File: src/rtl/t05_cb_sequencer.sv
// Codebook-synthesis sequencer: fetches htree nodes for the walker, steps it, and writes found leaves to the codebook.
// Optional handshake watchdog is built when T05_CB_SEQ_TIMEOUT_EN is defined.
module t05_cb_sequencer #(
    parameter int IDX_W   = 7,
    parameter int ELEM_W  = 71,
    parameter int CHAR_W  = 8,
    parameter int PATH_W  = 128,
    parameter int LEN_W   = 7,
    parameter int TIMEOUT = 255
) (
    input  logic              clk,
    input  logic              rst,
    input  logic              start,
    input  logic [IDX_W-1:0]  max_index,
    input  logic [IDX_W-1:0]  walk_index,
    input  logic              walk_char_found,
    input  logic [CHAR_W-1:0] walk_char_index,
    input  logic [PATH_W-1:0] walk_char_path,
    input  logic [LEN_W-1:0]  walk_track_length,
    input  logic              walk_finished,
    output logic              walk_en,
    output logic [ELEM_W-1:0] h_element,
    output logic [IDX_W-1:0]  max_index_o,
    output logic              mem_rd_req,
    output logic [IDX_W-1:0]  mem_rd_addr,
    input  logic              mem_rd_ack,
    input  logic [ELEM_W-1:0] mem_rd_data,
    output logic              cb_wr_req,
    output logic [CHAR_W-1:0] cb_wr_char,
    output logic [PATH_W-1:0] cb_wr_path,
    output logic [LEN_W-1:0]  cb_wr_len,
    input  logic              cb_wr_ack,
    output logic              busy,
    output logic              done,
    output logic              err,
    output logic [7:0]        chars_written
);

    typedef enum logic [2:0] {
        S_IDLE,
        S_FETCH,
        S_STEP,
        S_EVAL,
        S_EMIT,
        S_DONE
    } state_t;

    state_t              r_state;
    logic                r_walk_en;
    logic [ELEM_W-1:0]   r_h_element;
    logic [IDX_W-1:0]    r_max_index;
    logic                r_mem_rd_req;
    logic [IDX_W-1:0]    r_mem_rd_addr;
    logic                r_cb_wr_req;
    logic [CHAR_W-1:0]   r_cb_wr_char;
    logic [PATH_W-1:0]   r_cb_wr_path;
    logic [LEN_W-1:0]    r_cb_wr_len;
    logic                r_busy;
    logic                r_done;
    logic                r_fin_pend;
    logic [7:0]          r_chars_written;

`ifdef T05_CB_SEQ_TIMEOUT_EN
    localparam logic [7:0] WD_LIMIT = 8'(TIMEOUT);
    logic                r_err;
    logic [7:0]          r_wd_cnt;
    assign err = r_err;
`else
    logic [31:0]         w_unused_timeout;
    assign w_unused_timeout = 32'(TIMEOUT);
    assign err = 1'b0;
`endif

    // NOTE: the whole datapath is reset asynchronously so an rst mid-pass clears every output at once.
    always_ff @(posedge clk or posedge rst) begin
        if (rst) begin
            r_state         <= S_IDLE;
            r_walk_en       <= 1'b0;
            r_h_element     <= '0;
            r_max_index     <= '0;
            r_mem_rd_req    <= 1'b0;
            r_mem_rd_addr   <= '0;
            r_cb_wr_req     <= 1'b0;
            r_cb_wr_char    <= '0;
            r_cb_wr_path    <= '0;
            r_cb_wr_len     <= '0;
            r_busy          <= 1'b0;
            r_done          <= 1'b0;
            r_fin_pend      <= 1'b0;
            r_chars_written <= '0;
`ifdef T05_CB_SEQ_TIMEOUT_EN
            r_err           <= 1'b0;
            r_wd_cnt        <= '0;
`endif
        end else begin
`ifdef T05_CB_SEQ_TIMEOUT_EN
            // The watchdog only accumulates while waiting on a handshake.
            if (r_state != S_FETCH && r_state != S_EMIT) begin
                r_wd_cnt <= '0;
            end
`endif
            case (r_state)
                S_IDLE: begin
                    if (start) begin
                        r_max_index     <= max_index;
                        r_chars_written <= '0;
                        r_fin_pend      <= 1'b0;
                        r_busy          <= 1'b1;
                        r_mem_rd_req    <= 1'b1;
                        r_mem_rd_addr   <= walk_index;
                        r_state         <= S_FETCH;
`ifdef T05_CB_SEQ_TIMEOUT_EN
                        r_err           <= 1'b0;
`endif
                    end
                end

                S_FETCH: begin
                    if (r_mem_rd_req && mem_rd_ack) begin
                        r_h_element  <= mem_rd_data;
                        r_mem_rd_req <= 1'b0;
                        r_walk_en    <= 1'b1;
                        r_state      <= S_STEP;
`ifdef T05_CB_SEQ_TIMEOUT_EN
                        r_wd_cnt     <= '0;
                    end else if (r_wd_cnt >= WD_LIMIT) begin
                        r_mem_rd_req <= 1'b0;
                        r_err        <= 1'b1;
                        r_done       <= 1'b1;
                        r_state      <= S_DONE;
                    end else begin
                        r_wd_cnt     <= r_wd_cnt + 8'd1;
`endif
                    end
                end

                S_STEP: begin
                    r_walk_en <= 1'b0;
                    r_state   <= S_EVAL;
                end

                S_EVAL: begin
                    if (walk_char_found) begin
                        r_cb_wr_char <= walk_char_index;
                        r_cb_wr_path <= walk_char_path;
                        r_cb_wr_len  <= walk_track_length;
                        r_cb_wr_req  <= 1'b1;
                        if (walk_finished) begin
                            r_fin_pend <= 1'b1;
                        end
                        r_state      <= S_EMIT;
                    end else if (walk_finished) begin
                        r_done  <= 1'b1;
                        r_state <= S_DONE;
                    end else begin
                        r_mem_rd_req  <= 1'b1;
                        r_mem_rd_addr <= walk_index;
                        r_state       <= S_FETCH;
                    end
                end

                S_EMIT: begin
                    if (r_cb_wr_req && cb_wr_ack) begin
                        r_cb_wr_req <= 1'b0;
                        if (r_chars_written != 8'hFF) begin
                            r_chars_written <= r_chars_written + 8'd1;
                        end
                        if (r_fin_pend) begin
                            r_done  <= 1'b1;
                            r_state <= S_DONE;
                        end else begin
                            r_mem_rd_req  <= 1'b1;
                            r_mem_rd_addr <= walk_index;
                            r_state       <= S_FETCH;
                        end
`ifdef T05_CB_SEQ_TIMEOUT_EN
                        r_wd_cnt    <= '0;
                    end else if (r_wd_cnt >= WD_LIMIT) begin
                        r_cb_wr_req <= 1'b0;
                        r_err       <= 1'b1;
                        r_done      <= 1'b1;
                        r_state     <= S_DONE;
                    end else begin
                        r_wd_cnt    <= r_wd_cnt + 8'd1;
`endif
                    end
                end

                S_DONE: begin
                    r_done     <= 1'b0;
                    r_busy     <= 1'b0;
                    r_fin_pend <= 1'b0;
                    r_state    <= S_IDLE;
                end

                default: begin
                    r_walk_en    <= 1'b0;
                    r_mem_rd_req <= 1'b0;
                    r_cb_wr_req  <= 1'b0;
                    r_busy       <= 1'b0;
                    r_done       <= 1'b0;
                    r_state      <= S_IDLE;
                end
            endcase
        end
    end

    assign walk_en       = r_walk_en;
    assign h_element     = r_h_element;
    assign max_index_o   = r_max_index;
    assign mem_rd_req    = r_mem_rd_req;
    assign mem_rd_addr   = r_mem_rd_addr;
    assign cb_wr_req     = r_cb_wr_req;
    assign cb_wr_char    = r_cb_wr_char;
    assign cb_wr_path    = r_cb_wr_path;
    assign cb_wr_len     = r_cb_wr_len;
    assign busy          = r_busy;
    assign done          = r_done;
    assign chars_written = r_chars_written;

endmodule

File: config.mk
export PLATFORM = ihp-sg13g2
export DESIGN_NAME = t05_cb_sequencer
export DESIGN_NICKNAME = d
export VERILOG_FILES = /design/src/rtl/t05_cb_sequencer.sv
export SDC_FILE = /design/constraint.sdc
export NUM_CORES = 1
export LEC_CHECK = 0
export ABC_AREA = 1
export BUFFER_PORTS_ARGS = -buffer_cell sg13g2_buf_2
export CAP_MARGIN = 40
export CELL_PAD_IN_SITES_DETAIL_PLACEMENT = 0
export CELL_PAD_IN_SITES_GLOBAL_PLACEMENT = 1
export CORE_UTILIZATION = 42
export CTS_BUF_LIST = sg13g2_buf_2
export DETAILED_ROUTE_END_ITERATION = 6
export GPL_ROUTABILITY_DRIVEN = 0
export HOLD_SLACK_MARGIN = 0.02
export PLACE_DENSITY_LB_ADDON = 0.1
export SLEW_MARGIN = 20
export SYNTH_ARGS = -nofsm -noshare
export SYNTH_HDL_FRONTEND = slang
export SYNTH_SLANG_ARGS = --single-unit
File: constraint.sdc
create_clock -name clk -period 10.2 [get_ports clk]
set_input_delay 1.02 -clock clk [delete_from_list [all_inputs] [get_ports clk]]
set_output_delay 1.02 -clock clk [all_outputs]
set_load 0.05 [all_outputs]
# Word level (Yosys, flattened, before mapping)

Cells that the tools add are included.

$add $sub $neg: 1
$mul: 0
Divide/modulo/power cells: 0
Order comparisons: 0
Equality and inequality tests: 16
Shift operators: 0
Mux-type cells: 38
Bitwise operators: 5
Reductions and logical operators: 23

Operator list:

| cell                                                | number |
|---|---|
| two-way mux 7 bit                                   | 5 |
| two-way mux 8 bit                                   | 3 |
| case mux 7 bit (3 select lines)                     | 1 |
| inequality test 2 bit, second input constant        | 10 |
| two-way mux 3 bit                                   | 6 |
| case mux 8 bit (2 select lines)                     | 1 |
| two-way mux 1 bit                                   | 15 |
| case mux 3 bit (5 select lines)                     | 1 |
| OR reduction 4 bit                                  | 3 |
| AND reduction 2 bit                                 | 5 |
| case mux 1 bit (3 select lines)                     | 3 |
| adder 8 x 1 -> 8 bit, second input constant         | 1 |
| inequality test 8 bit, second input constant        | 1 |
| AND reduction 4 bit                                 | 2 |
| AND reduction 7 bit                                 | 1 |
| equality test 3 x 2 -> 1 bit, second input constant | 2 |
| equality test 3 bit, second input constant          | 2 |
| AND reduction 3 bit                                 | 2 |
| AND reduction 6 bit                                 | 1 |
| nonzero test 3 bit                                  | 2 |
| inverter 1 bit                                      | 5 |
| case mux 1 bit (5 select lines)                     | 1 |
| AND reduction 5 bit                                 | 1 |
| case mux 1 bit (2 select lines)                     | 2 |
| 6 further kinds                                     | 7 |

Bits in registers: 245
Bits in latches: 0
Bits in writable memories: 0
Memory bits (read-only): 0
Word-level logic and storage cells: 97
Memories: 0

# Depth between registers and ports, before layout

Gate-level depths: netlist (run 1).

Word-level depth: 4
Mapped depth: 12
Gate-level depth less buffers: 11

# Worst setup path before layout (run 1)

No wires, ideal clock.

Path kind: input port to flip-flop
Start point: input port cb_wr_ack
End point: register r_mem_rd_addr[0] (netlist: mem_rd_addr[0])
Setup time: 0.126 ns
Arrival time: 1.658 ns
Required time: 10.074 ns
Path slack: 8.416 ns
Stages on the path: 8
Buffers on the path: 2
Cells stage by stage: nand2_1 > nand2_2 > nand2_1 > inv_1 > nand3_1 > buf_8 > buf_16 > o21ai_1

Cells in the longest elaborated chain, start to end: 3

RTL lines:

| element                                | line | text |
|---|---|---|
| start: declaration                     | 32   | `input logic cb_wr_ack,` |
| logical AND 1 bit                      | 163  | `if (r_cb_wr_req && cb_wr_ack) begin` |
| inequality test 2 bit (no source line) | n/a  |  |
| AND reduction 6 bit (no source line)   | n/a  |  |
| end signal: assignment                 | 110  | `r_mem_rd_addr <= walk_index;` |
| end signal: assignment                 | 157  | `r_mem_rd_addr <= walk_index;` |
| end signal: assignment                 | 173  | `r_mem_rd_addr <= walk_index;` |
| end: declaration                       | 53   | `logic [IDX_W-1:0] r_mem_rd_addr;` |

Every way passes these cells.
A chain may end at the register's enable or synchronous reset.

# Worst setup path in the final report (run 1)

Start point: input port mem_rd_ack
End point: register r_h_element[24] (netlist: h_element[24])

Cells in the longest elaborated chain, start to end: 2

RTL lines:

| element                              | line | text |
|---|---|---|
| start: declaration                   | 26   | `input logic mem_rd_ack,` |
| logical AND 1 bit                    | 119  | `if (r_mem_rd_req && mem_rd_ack) begin` |
| AND reduction 2 bit (no source line) | n/a  |  |
| end signal: assignment               | 120  | `r_h_element <= mem_rd_data;` |
| end: declaration                     | 50   | `logic [ELEM_W-1:0] r_h_element;` |

Every way passes these cells.

==> summary by stage, run 1 <==
Cells and area
The repair_antennas step left the layout with diodes totalling 0. The growth of design area from synthesis to finish is 28.08%. Summing all flip-flop and latch instances after layout gives 12000 µm².

In the final layout, the multi-input gates occupy 4866 µm². The final net count is 1611. The proportion of layout cells with a drive suffix above 1 is 39.73%. The number of fill cells in the layout is 2378.

Place
The count of buffers added on input and output ports is 475. After legalization and detailed placement, the total HPWL measured 37240 µm.

Timing
The setup skew after layout is 0.02946 ns. The final-report hold violation count is 0. Dividing the final minimum period by the clock period gives 23.94%. The post-route worst hold slack is 0.2911 ns.

The worst slew margin relative to its limit is 82.95%. The number of setup violations in the final report is 0. The number of max-fanout violations in the final report is 0.

The slew at the pin closest to its max-slew limit is 0.4276 ns. The worst path in the final design needs a cycle of 2.442 ns, including I/O delays and setup. The total count of max-transition violations in the final report is 0. The aggregate negative setup slack is 0 ns. Setup repair after global routing left no endpoint under its margin. Static timing analysis puts the maximum clock frequency at 409.5 MHz.

Drt
The count of nets left with antenna violations after detail routing is 0. The ratio of routed vias to standard cells is 5.262. The detail-routed net length per standard cell is 31.77 µm. The detailed router finished its first iteration with 354 violations.

Wires add up to 44700 µm. The total iterations of the first detailed-routing run is 4. The number of DRC violations after detailed routing is 0.

The routed via count is 7403.

Clocking
After clock tree synthesis, the flow added hold-fix buffers numbering 0. Buffers added to address setup during post-CTS repair amount to 0. The number of buffers created by CTS is 65. After clock tree synthesis, the clock-pin slew on the worst setup and hold paths is 0.05 ns. The clock tree from TritonCTS is done.

The tree is rooted in a buf_2. The number of sinks on the clock net is 245. The clock tree synthesis step divided the H-tree into 3 levels. Once the clock tree was built, the resizer swapped 0 gates to a different size.

The buffer levels on the longest clock path is 3. The later-pin clock latency in the skew report is 0.44 ns.

Logic synthesis
Of the post-synthesis cell area, the part taken by muxes is 15.08%. The number of flip-flops and latches in the synthesized netlist is 245. Synthesis instantiated 28 different standard cells from the library. The largest family of logic cells by synthesized area is multiplexers. The number of synthesis warnings is 1.

The share of the Yosys chip area taken by registers is 66.48%. The parity-gate share of the synthesized area counting xor and xnor cells is 0%. The area share of and/or/nand/nor cells after synthesis is 7.176%. After synthesis, the mean cell area works out to 22.94 µm². Summing the areas of all compound-gate instances in the mapped netlist gives 4.703% of the synthesized area. The cell count after synthesis came out at 787. Summing every instance area after synthesis gives 18050 µm². The number of nets in the synthesized netlist is 1022.

Floorplanning
The area of the die is 58720 µm². For this configuration, the core starts out at a cell density of 42.75%. During tapcell insertion the tool placed 0 well taps.

The die extent in y is 242.3 µm. The number of top-level design ports is 477. The die is 242.3 µm wide.

The area inside the core boundary is 42230 µm². The floorplan row count is 54.

Global route
The first global-routing pass estimated 63490 µm of wire. For this run, the total global-route usage over all layers was measured as 9.677%. The via count of the first global-routing pass is 8379. The initial antenna violation count was 1. The pin count of the biggest net entering global routing is 9.

The aggregate global routing overflow is 0.

Power and ir drop
IR analysis of the VDD net gives a maximum drop of 1875 µV. The power per unit of standard cell area is 176.4 nW/µm². Summing internal, switching and leakage power gives 4078 µW. The leakage power is 1.324 µW.

Critical path
The arrival time at the worst endpoint is 2.75 ns. The type of destination of the critical path is a register. The worst path required time is 10.51 ns. Of all nets on the critical path, the largest fanout is 8. The type of element launching the critical path is an input port.

The worst setup path is of the input port to register kind.

Status
The flow ran to the end, and the final reports show no timing, DRC or antenna violations.

Min path
The worst hold path class is register to register.

Run
The max-capacitance violation count is 0.
kinds of logic after synthesis:
family | count (synthesis)
AOI/OAI and AO/OA | 93
buffers and inverters | 136
other | 1
DFF | 245
muxes | 150
and+or+nand+nor | 162
power breakdown:
part | total, µW | switching [µW] | internal (µW)
Sequential | 2070 | 150 | 1920
Combinational | 1640 | 1120 | 520
Clock | 361 | 225 | 135
Total | 4080 | 1500 | 2580
layout by cell type, fill, tap and decap left out, drive strengths merged:
cell type	netlist	final
nor2b	3	3
dfrbpq	245	245
inv	98	131
buf	38	625
o21ai	87	87
and2	1	1
nand2b	2	2
and3	2	2
tielo	1	1
nor3	6	6
nand2	114	114
a21o	1	1
a21oi	4	4
mux2	150	150
nor2	17	17
nand4	1	1
a22oi	1	1
nand3	16	16
path summary, 6_finish.rpt:
| path | startpoint | endpoint | slack, ns | cells after the start |
|---|---|---|---|---|
| hold / removal | h_element[46] | h_element[46] | 0.29 | 2 |
| hold reg to reg | h_element[46] | h_element[46] | 0.29 | 2 |
| setup / recovery | mem_rd_ack | h_element[24] | 7.76 | 15 |
| max in group asynchronous | rst | cb_wr_path[15] | 8.12 | 7 |
| min in group asynchronous | rst | cb_wr_path[75] | 0.90 | 2 |
| setup reg to reg | r_state[0] | cb_wr_path[11] | 7.85 | 11 |
layout make-up:
type,instances,area share (%)
flip-flops and latches,245,51.91
repair buffers,560,21.30
multi-input cells,405,21.05
clock buffers,65,2.550
inverters,98,2.370
clock inverters,33,0.7925
tie cells,1,0.03139
metrics by stage:
step | instance area, µm² | cells | util (%) | worst slack [ns]
after global placement | 22350 | 1309 | 52.93 | 7.331
after global routing | 23120 | 1407 | 54.76 | 7.577
after CTS | 23120 | 1407 | 54.76 | 7.748
final | 23120 | 1407 | 54.76 | 7.758
after floorplan | 18050 | 787 | - | 4.831
after detailed placement | 22350 | 1309 | 52.93 | 7.269
registers in the layout, summed over array words and instances (netlist names), 3 cells and up:
signal,flops
cb_wr_path,128
max_index_o,7
cb_wr_char,8
chars_written,8
r_state,3
cb_wr_len,7
h_element,71
mem_rd_addr,7
cell usage after synthesis:
cell type	number	area (µm²)
dfrbpq_1	245	12000
mux2_1	150	2722
nand2_1	109	791.1
inv_1	94	511.7
o21ai_1	87	789.3
nand3_1	16	145.2
buf_8	14	330.2
buf_2	12	108.9
nor2_1	12	87.09
buf_4	9	130.6
nand2_2	5	54.43
nor2_2	5	54.43
a21oi_1	4	36.29
nor3_1	4	36.29
and3_1	2	25.40
buf_1	2	14.52
inv_2	2	14.52
inv_4	2	21.77
nand2b_1	2	18.14
nor2b_1	2	18.14
nor3_2	2	32.66
a21o_1	1	12.70
a22oi_1	1	10.85
and2_1	1	9.072
buf_16	1	45.36
nand4_1	1	10.89
nor2b_2	1	12.70
tielo	1	7.258
per-layer routing:
layer | global-route usage [%] | vias to the layer above | routed length [µm]
Metal5 | 0 | - | 16
Metal4 | 0.1042 | 2 | 693
Metal3 | 17.56 | 50 | 22490
Metal2 | 21.31 | 3389 | 21500
Metal1 | - | 3962 | -
critical path, cell delays in order:
cell and delay [ns]:
buf_2 0.06, nand2_1 0.04, nand2_1 0.11, o21ai_1 0.08
nor2_2 0.06, nand2_1 0.10, buf_1 0.17, buf_1 0.15
buf_1 0.14, buf_1 0.15, buf_1 0.16, buf_1 0.17
buf_1 0.19, nand2_1 0.08, o21ai_1 0.05
Power figures use the tool's default switching activity.
==> inputs of run 2 (changes only) <==
- CORE_UTILIZATION: 42 -> 36
- clock period: 10.2 -> 2.2 ns (I/O delays scaled with it)
==> summary by stage, run 2 (synthesized netlist as in run 1, its figures left out) <==
Cells and area
At the end of the flow the core is filled with cells to 55.49%. Leaving out fill and tap cells, the most frequent cells in the layout are buf_2, dfrbpq_1, dlygate4sd3_1, mux2_1, inv_1. The most frequent standard cell in the layout excluding fill and tap cells is buf_2. After the last flow step, the layout net total stands at 1871. The proportion of layout cells with a drive suffix above 1 is 35.28%. The register cell area after layout is 12000 µm². The antenna cell count is 0. The number of fill cells in the layout is 2611. The multi-input combinational cell area is 4866 µm².

The number of flip-flops in the largest register is 128. Relative to the synthesized area, the layout overhead comes to 50.40%.

Clocking
The number of buffers created by CTS is 77. The number of gates resized after CTS was 0. For the worst-skew pair, the clock arrives at the later sink with an insertion delay of 0.47 ns. The post-CTS setup buffer count is 0. Clock tree synthesis selected as its root buffer the cell buf_2.

The number of sinks on the clock net is 245. The buffer levels on the longest clock path is 3. The maximum level of the CTS H-tree is 4. The clock transition time at the flip-flop clock pins of the worst setup and hold paths is 0.06 ns. TritonCTS built the clock tree.

Status
The checks that failed: max-fanout violations. The run finished, with violations left.

Drt
Dividing the detail-routed wire length by the instance count gives 30.77 µm. In this run, the number of DRC markers left after iteration 0 of detailed routing was 294. The routed length on Metal4 is 565 µm. For this block, wires on Metal2 add up to 26920 µm. In the routed layout, each cell is associated on average with a via count of 5.141. Summed over all nets, wire length on Metal3 after detailed routing comes to 23610 µm. The count of nets left with antenna violations after detail routing is 0. The total iterations of the first detailed-routing run is 4. For this block, the via count after detailed routing is 8540. The number of DRC violations after detailed routing is 0. The total wire length after detailed routing is 51120 µm.

Timing
The slack of the critical path is 0.6528 ns. Setup repair after global routing left no endpoint under its margin. The aggregate negative setup slack is 0 ns. Setup violations remaining at the end of the flow were counted as 0. The maximum operating frequency is 646.3 MHz. The final-report hold violation count is 0. The setup skew after layout is 0.02318 ns. In this run the tightest slew margin relative to its limit is 81.11%. The worst path uses 70.33% of the clock period. The number of max-fanout violations in the final report is 1.

The total count of max-transition violations in the final report is 0. Final hold analysis gives a worst-case slack of 0.08114 ns. At the pin with the least slew margin, the transition time is 0.4735 ns. Subtracting the final worst setup slack from the clock period gives 1.547 ns.

Place
The count of buffers inserted at the top-level ports is 475. The HPWL after detailed placement is 38670 µm. The pre-CTS setup slack is 0.6363 ns.

Critical path
The type of destination of the critical path is a register. In this run the worst path has a maximum fanout of 8. The worst setup path startpoint is r_state[2]. The setup path with the least slack is of type register to register. The worst path required time is 2.52 ns.

The number of buffers and inverters on the critical path is 4. Walking the worst path, the cells encountered are inv_2 -> nor2_1 -> o21ai_1 -> nor2_2 -> nand2_1 -> buf_8 -> buf_1 -> buf_1 -> o21ai_1. The startpoint identified for the worst register-to-register timing path is r_state[2].

The largest individual stage delay along the critical path comes from the cell dfrbpq_1. The type of element launching the critical path is a register. The delay of the slowest critical-path stage is 0.28 ns. The critical path's top delay family is buffers and inverters.

The arrival time at the worst endpoint is 1.87 ns.

Floorplanning
The die extent in y is 258.9 µm. The number of top-level design ports is 477. The area of the die is 67050 µm². Tap insertion was completed with 0 tapcells. The region available for standard cell placement spans 48930 µm². In this run the core area contains 58 standard-cell rows. In this run the horizontal extent of the chip is 258.9 µm. The initial utilization of the core area, before any placement, comes to 36.89%.

Power and ir drop
In this run, the clock network consumes 9.7% of the power. Net switching is 36.76% of the power. The largest vdd supply drop is 16780 µV. Cell internal power was estimated by the tool at 12360 µW. The power per unit of standard cell area is 719.8 nW/µm². The proportion of power drawn by combinational gates is 41.1%. The sequential share of power is 49.3%.

For this design the total switching power over the nets is 7185 µW. Summed over all cells, the static leakage comes to 1.578 µW.

Global route
The initial antenna violation count is 1. The wire length of the first global-routing pass is 72320 µm. Entering global routing, the biggest net connects 17 pins. The via count of the first global-routing pass is 9483. The aggregate global routing overflow is 0. The all-layer global routing usage is 9.581%.

Min path
The hold path startpoint is start. The worst hold path class is input port to register.

Run
The max-capacitance violation count is 0.
-- run 2: cell type report --
class                      count  share of cell area (%)
inverter                      98                   2.038
multi-input combinational    405                   17.92
timing repair buffer         808                   32.62
clock buffer                  81                   2.706
tie                            1                 0.02673
clock inverter                23                  0.4811
sequential                   245                   44.20
-- run 2: power groups by stage --
stage,Sequential (µW),Combinational (µW),Clock (µW)
global placement,9690,7770,0
CTS,9620,8060,1920
floorplan,12900,2220,0
detailed placement,9680,7800,0
finish,9630,8030,1890
global route,9780,8470,2130
-- run 2: final timing paths --
check | endpoint | slack (ns) | depth (start not counted)
max | h_element[11] | 0.65 | 9
min | r_state[0] | 0.08 | 5
max reg2reg | h_element[11] | 0.65 | 9
min reg2reg | h_element[60] | 0.29 | 2
max in group asynchronous | h_element[19] | 1.48 | 5
min in group asynchronous | h_element[34] | 0.12 | 3
-- run 2: timing repair --
item | in CTS | in global routing
setup endpoints to repair | 0 | 0
hold endpoints to repair | 229 | 3
hold buffers | 229 | 2
-- run 2: worst reg2reg max path, stage delays in order (launching register included) --
cell and delay [ns]:
dfrbpq_1 0.28, inv_2 0.09, nor2_1 0.13, o21ai_1 0.09, nor2_2 0.07, nand2_1 0.23
buf_8 0.16, buf_1 0.10, buf_1 0.14, o21ai_1 0.11
-- run 2: metal layers --
layer   GRT usage, %  vias to the layer above  part of all wire (%)
Metal2         22.85                     3978                    53
Metal5             0                        -                 0.027
Metal4       0.04515                        2                   1.1
Metal1             -                     4482                     -
Metal3         16.04                       78                    46
-- run 2: through the flow --
step                      cells  area (µm²)  total power, µW
after detailed placement   1326       22510            17480
after floorplan             787       18060            15150
after global routing       1661       27150            20380
after global placement     1326       22510            17460
final                      1661       27150            19540
after CTS                  1659       27120            19600
==> inputs of run 3 (changes only) <==
- CORE_UTILIZATION: 36 -> 39
- clock period: 2.2 -> 1.46 ns (I/O delays scaled with it)
==> summary by stage, run 3 (synthesized netlist as in run 1, its figures left out) <==
Drt
The total wire length after detailed routing is 50870 µm. Before antenna repair, the detailed router went through 4 iterations. After detailed routing, the number of remaining DRC violations is 0. The routed via count is 8639.

The detail-routed net length per standard cell is 30.37 µm. The count of nets left with antenna violations after detail routing is 0. The ratio of routed vias to standard cells is 5.158. The first routing iteration left 383 violations.

Critical path
The setup slack of the most critical reg-to-reg path is 0.11 ns. In this run the critical register-to-register path is captured at cb_wr_path[96]. Following the worst setup path forward leads to its endpoint at cb_wr_path[96]. The largest individual stage delay along the critical path comes from the cell dfrbpq_2. For the worst setup path, the data required time is 1.82 ns. The delay of the slowest critical-path stage is 0.23 ns.

The worst register-to-register path begins at r_state[0]. The type of destination of the critical path is a register. Of all nets on the critical path, the largest fanout is 8. The worst setup path is launched from a register. STA puts the critical path data arrival time at 1.70 ns. The depth of the worst register-to-register path is 8. By startpoint and endpoint, the worst setup path is classified as register to register. The critical path goes through inv_1 -> nor3_2 -> inv_1 -> nor2_2 -> buf_8 -> buf_8 -> buf_2 -> mux2_1.

The worst setup path startpoint is r_state[0].

Place
After detailed placement, the design holds a cell count of 1338. Buffers placed on the I/O ports in this run total 475. The final HPWL from detailed placement is 37780 µm.

Floorplanning
The floorplan has 56 rows. The number of top-level design ports is 477. The starting density of the core is 39.75%.

The core region is 45420 µm². The area of the die is 62580 µm². The design received a total of 0 well taps at floorplan. The die extent in y is 250.2 µm. From left edge to right edge, the die measures 250.2 µm.

Cells and area
The final layout contains 1884 nets. Of the cells placed in the final design, the portion with a size suffix greater than 1 is 37.25%. For this run, the number of standard cells in the final layout without fillers is 1675.

The most frequent standard cell in the layout excluding fill and tap cells is buf_2. From synthesis to final layout, the design area changed by 52.45%. The library cells used most frequently in the layout, excluding fill and tap cells, are buf_2, dfrbpq_1, dlygate4sd3_1, mux2_1, inv_1. The register with the most flip-flops in the layout has 128 of them. The antenna cell count is 0.

Timing
The total count of max-transition violations in the final report is 0. The number of max-fanout violations in the final report is 1. Setup violations remaining at the end of the flow were counted as 0. The worst path needs 1.345 ns of the cycle, external delays included. After routing, the total negative slack on setup checks comes to 0 ns. In the finished design, the share of the clock period the worst path needs comes to 92.15%. The worst slew margin relative to its limit is 81.36%. The final-report hold violation count was 0. For the final database, setup skew stands at 0.04258 ns. For this run, the top clock speed supported by timing is 743.3 MHz. Setup repair after global routing left no endpoint under its margin.

Across all hold checks on the routed design, the worst slack comes to 0.08814 ns. The slew at the pin closest to its max-slew limit is 0.4673 ns.

Status
The run finished, with violations left. The checks that failed: max-fanout violations.

Clocking
The H-tree was split into 4 levels. The clock net in this run drives a total of 245 sinks. The clock tree root driver cell is buf_2. The later-pin clock latency in the skew report is 0.49 ns. The buffer levels on the longest clock path is 3. The clock transition time at the flip-flop clock pins of the worst setup and hold paths is 0.06 ns. The number of buffers created by CTS is 75. The clock tree from TritonCTS is done.

Power and ir drop
The leakage power is 1.363 µW. Dividing total power by cell area gives a power density of 1078 nW/µm². The largest vdd supply drop is 17210 µV.

Run
The max-capacitance violation count is 0.

Global route
The via count of the first global-routing pass is 9287. The initial antenna violation count is 1. The all-layer global routing usage is 10.31%. The pin count of the biggest net entering global routing is 17. Global routing finished with a remaining overflow of 0. The wire length of the first global-routing pass is 72280 µm.

Min path
The worst hold path belongs to the class input port to register.
## run 3: timing repair
| item | CTS | global route |
|---|---|---|
| resized for setup | 0 | 7 |
| hold endpoints to repair | 235 | 0 |
| hold buffers | 234 | 0 |
| setup buffers | 0 | 0 |
| setup endpoints to repair | 0 | 74 |
## run 3: worst min path at each step
stage	to	slack, ns	from	cells after the start
final	cb_wr_req	0.09	walk_char_found	5
after global routing	r_state[2]	0.03	walk_char_found	5
after detailed placement	h_element[23]	0.28	h_element[23]	2
after CTS	r_state[2]	0.07	walk_char_found	5
after floorplan	mem_rd_addr[0]	0.26	walk_index[0]	2
after global placement	h_element[33]	0.28	h_element[33]	2
## run 3: per-layer routing
layer,wire length (µm),global-route usage [%],share of wire [%],vias up
Metal5,14,0,0.028,-
Metal4,853,0.1530,1.7,2
Metal3,23500,17.29,46,117
Metal2,26500,24.45,52,4016
Metal1,-,-,-,4504
## run 3: critical path, delay by kind of cell (launching register included)
| kind | cells | cell delay [ns] |
|---|---|---|
| buf+inv | 5 | 0.55 |
| simple gates | 2 | 0.26 |
| mux | 1 | 0.20 |
| flops | 1 | 0.23 |
## run 3: per-stage QoR
stage                     setup slack (ns)  total power [µW]  util [%]  cell area [µm²]
after floorplan                    0.02773             22830         -            18060
final                               0.1147             29680     60.60            27520
after global routing              0.008151             30850     60.60            27520
after global placement              0.1183             26430     50.24            22820
after detailed placement           0.07639             26470     50.24            22820
after CTS                          0.05268             29640     60.55            27500
## run 3: area by class of cell
type,count,area (µm²)
tie cells,1,7.258
inverters,98,553.4
clock buffers,81,734.8
flip-flops and latches,245,12000
clock inverters,22,127.0
fillers,2253,17900
multi-input cells,405,4873
repair buffers,823,9223
## run 3: power breakdown
group	switching (µW)	internal (µW)	total [µW]
Combinational	8100	4210	12300
Sequential	1060	13500	14500
Clock	1710	1140	2850
Total	10900	18800	29700
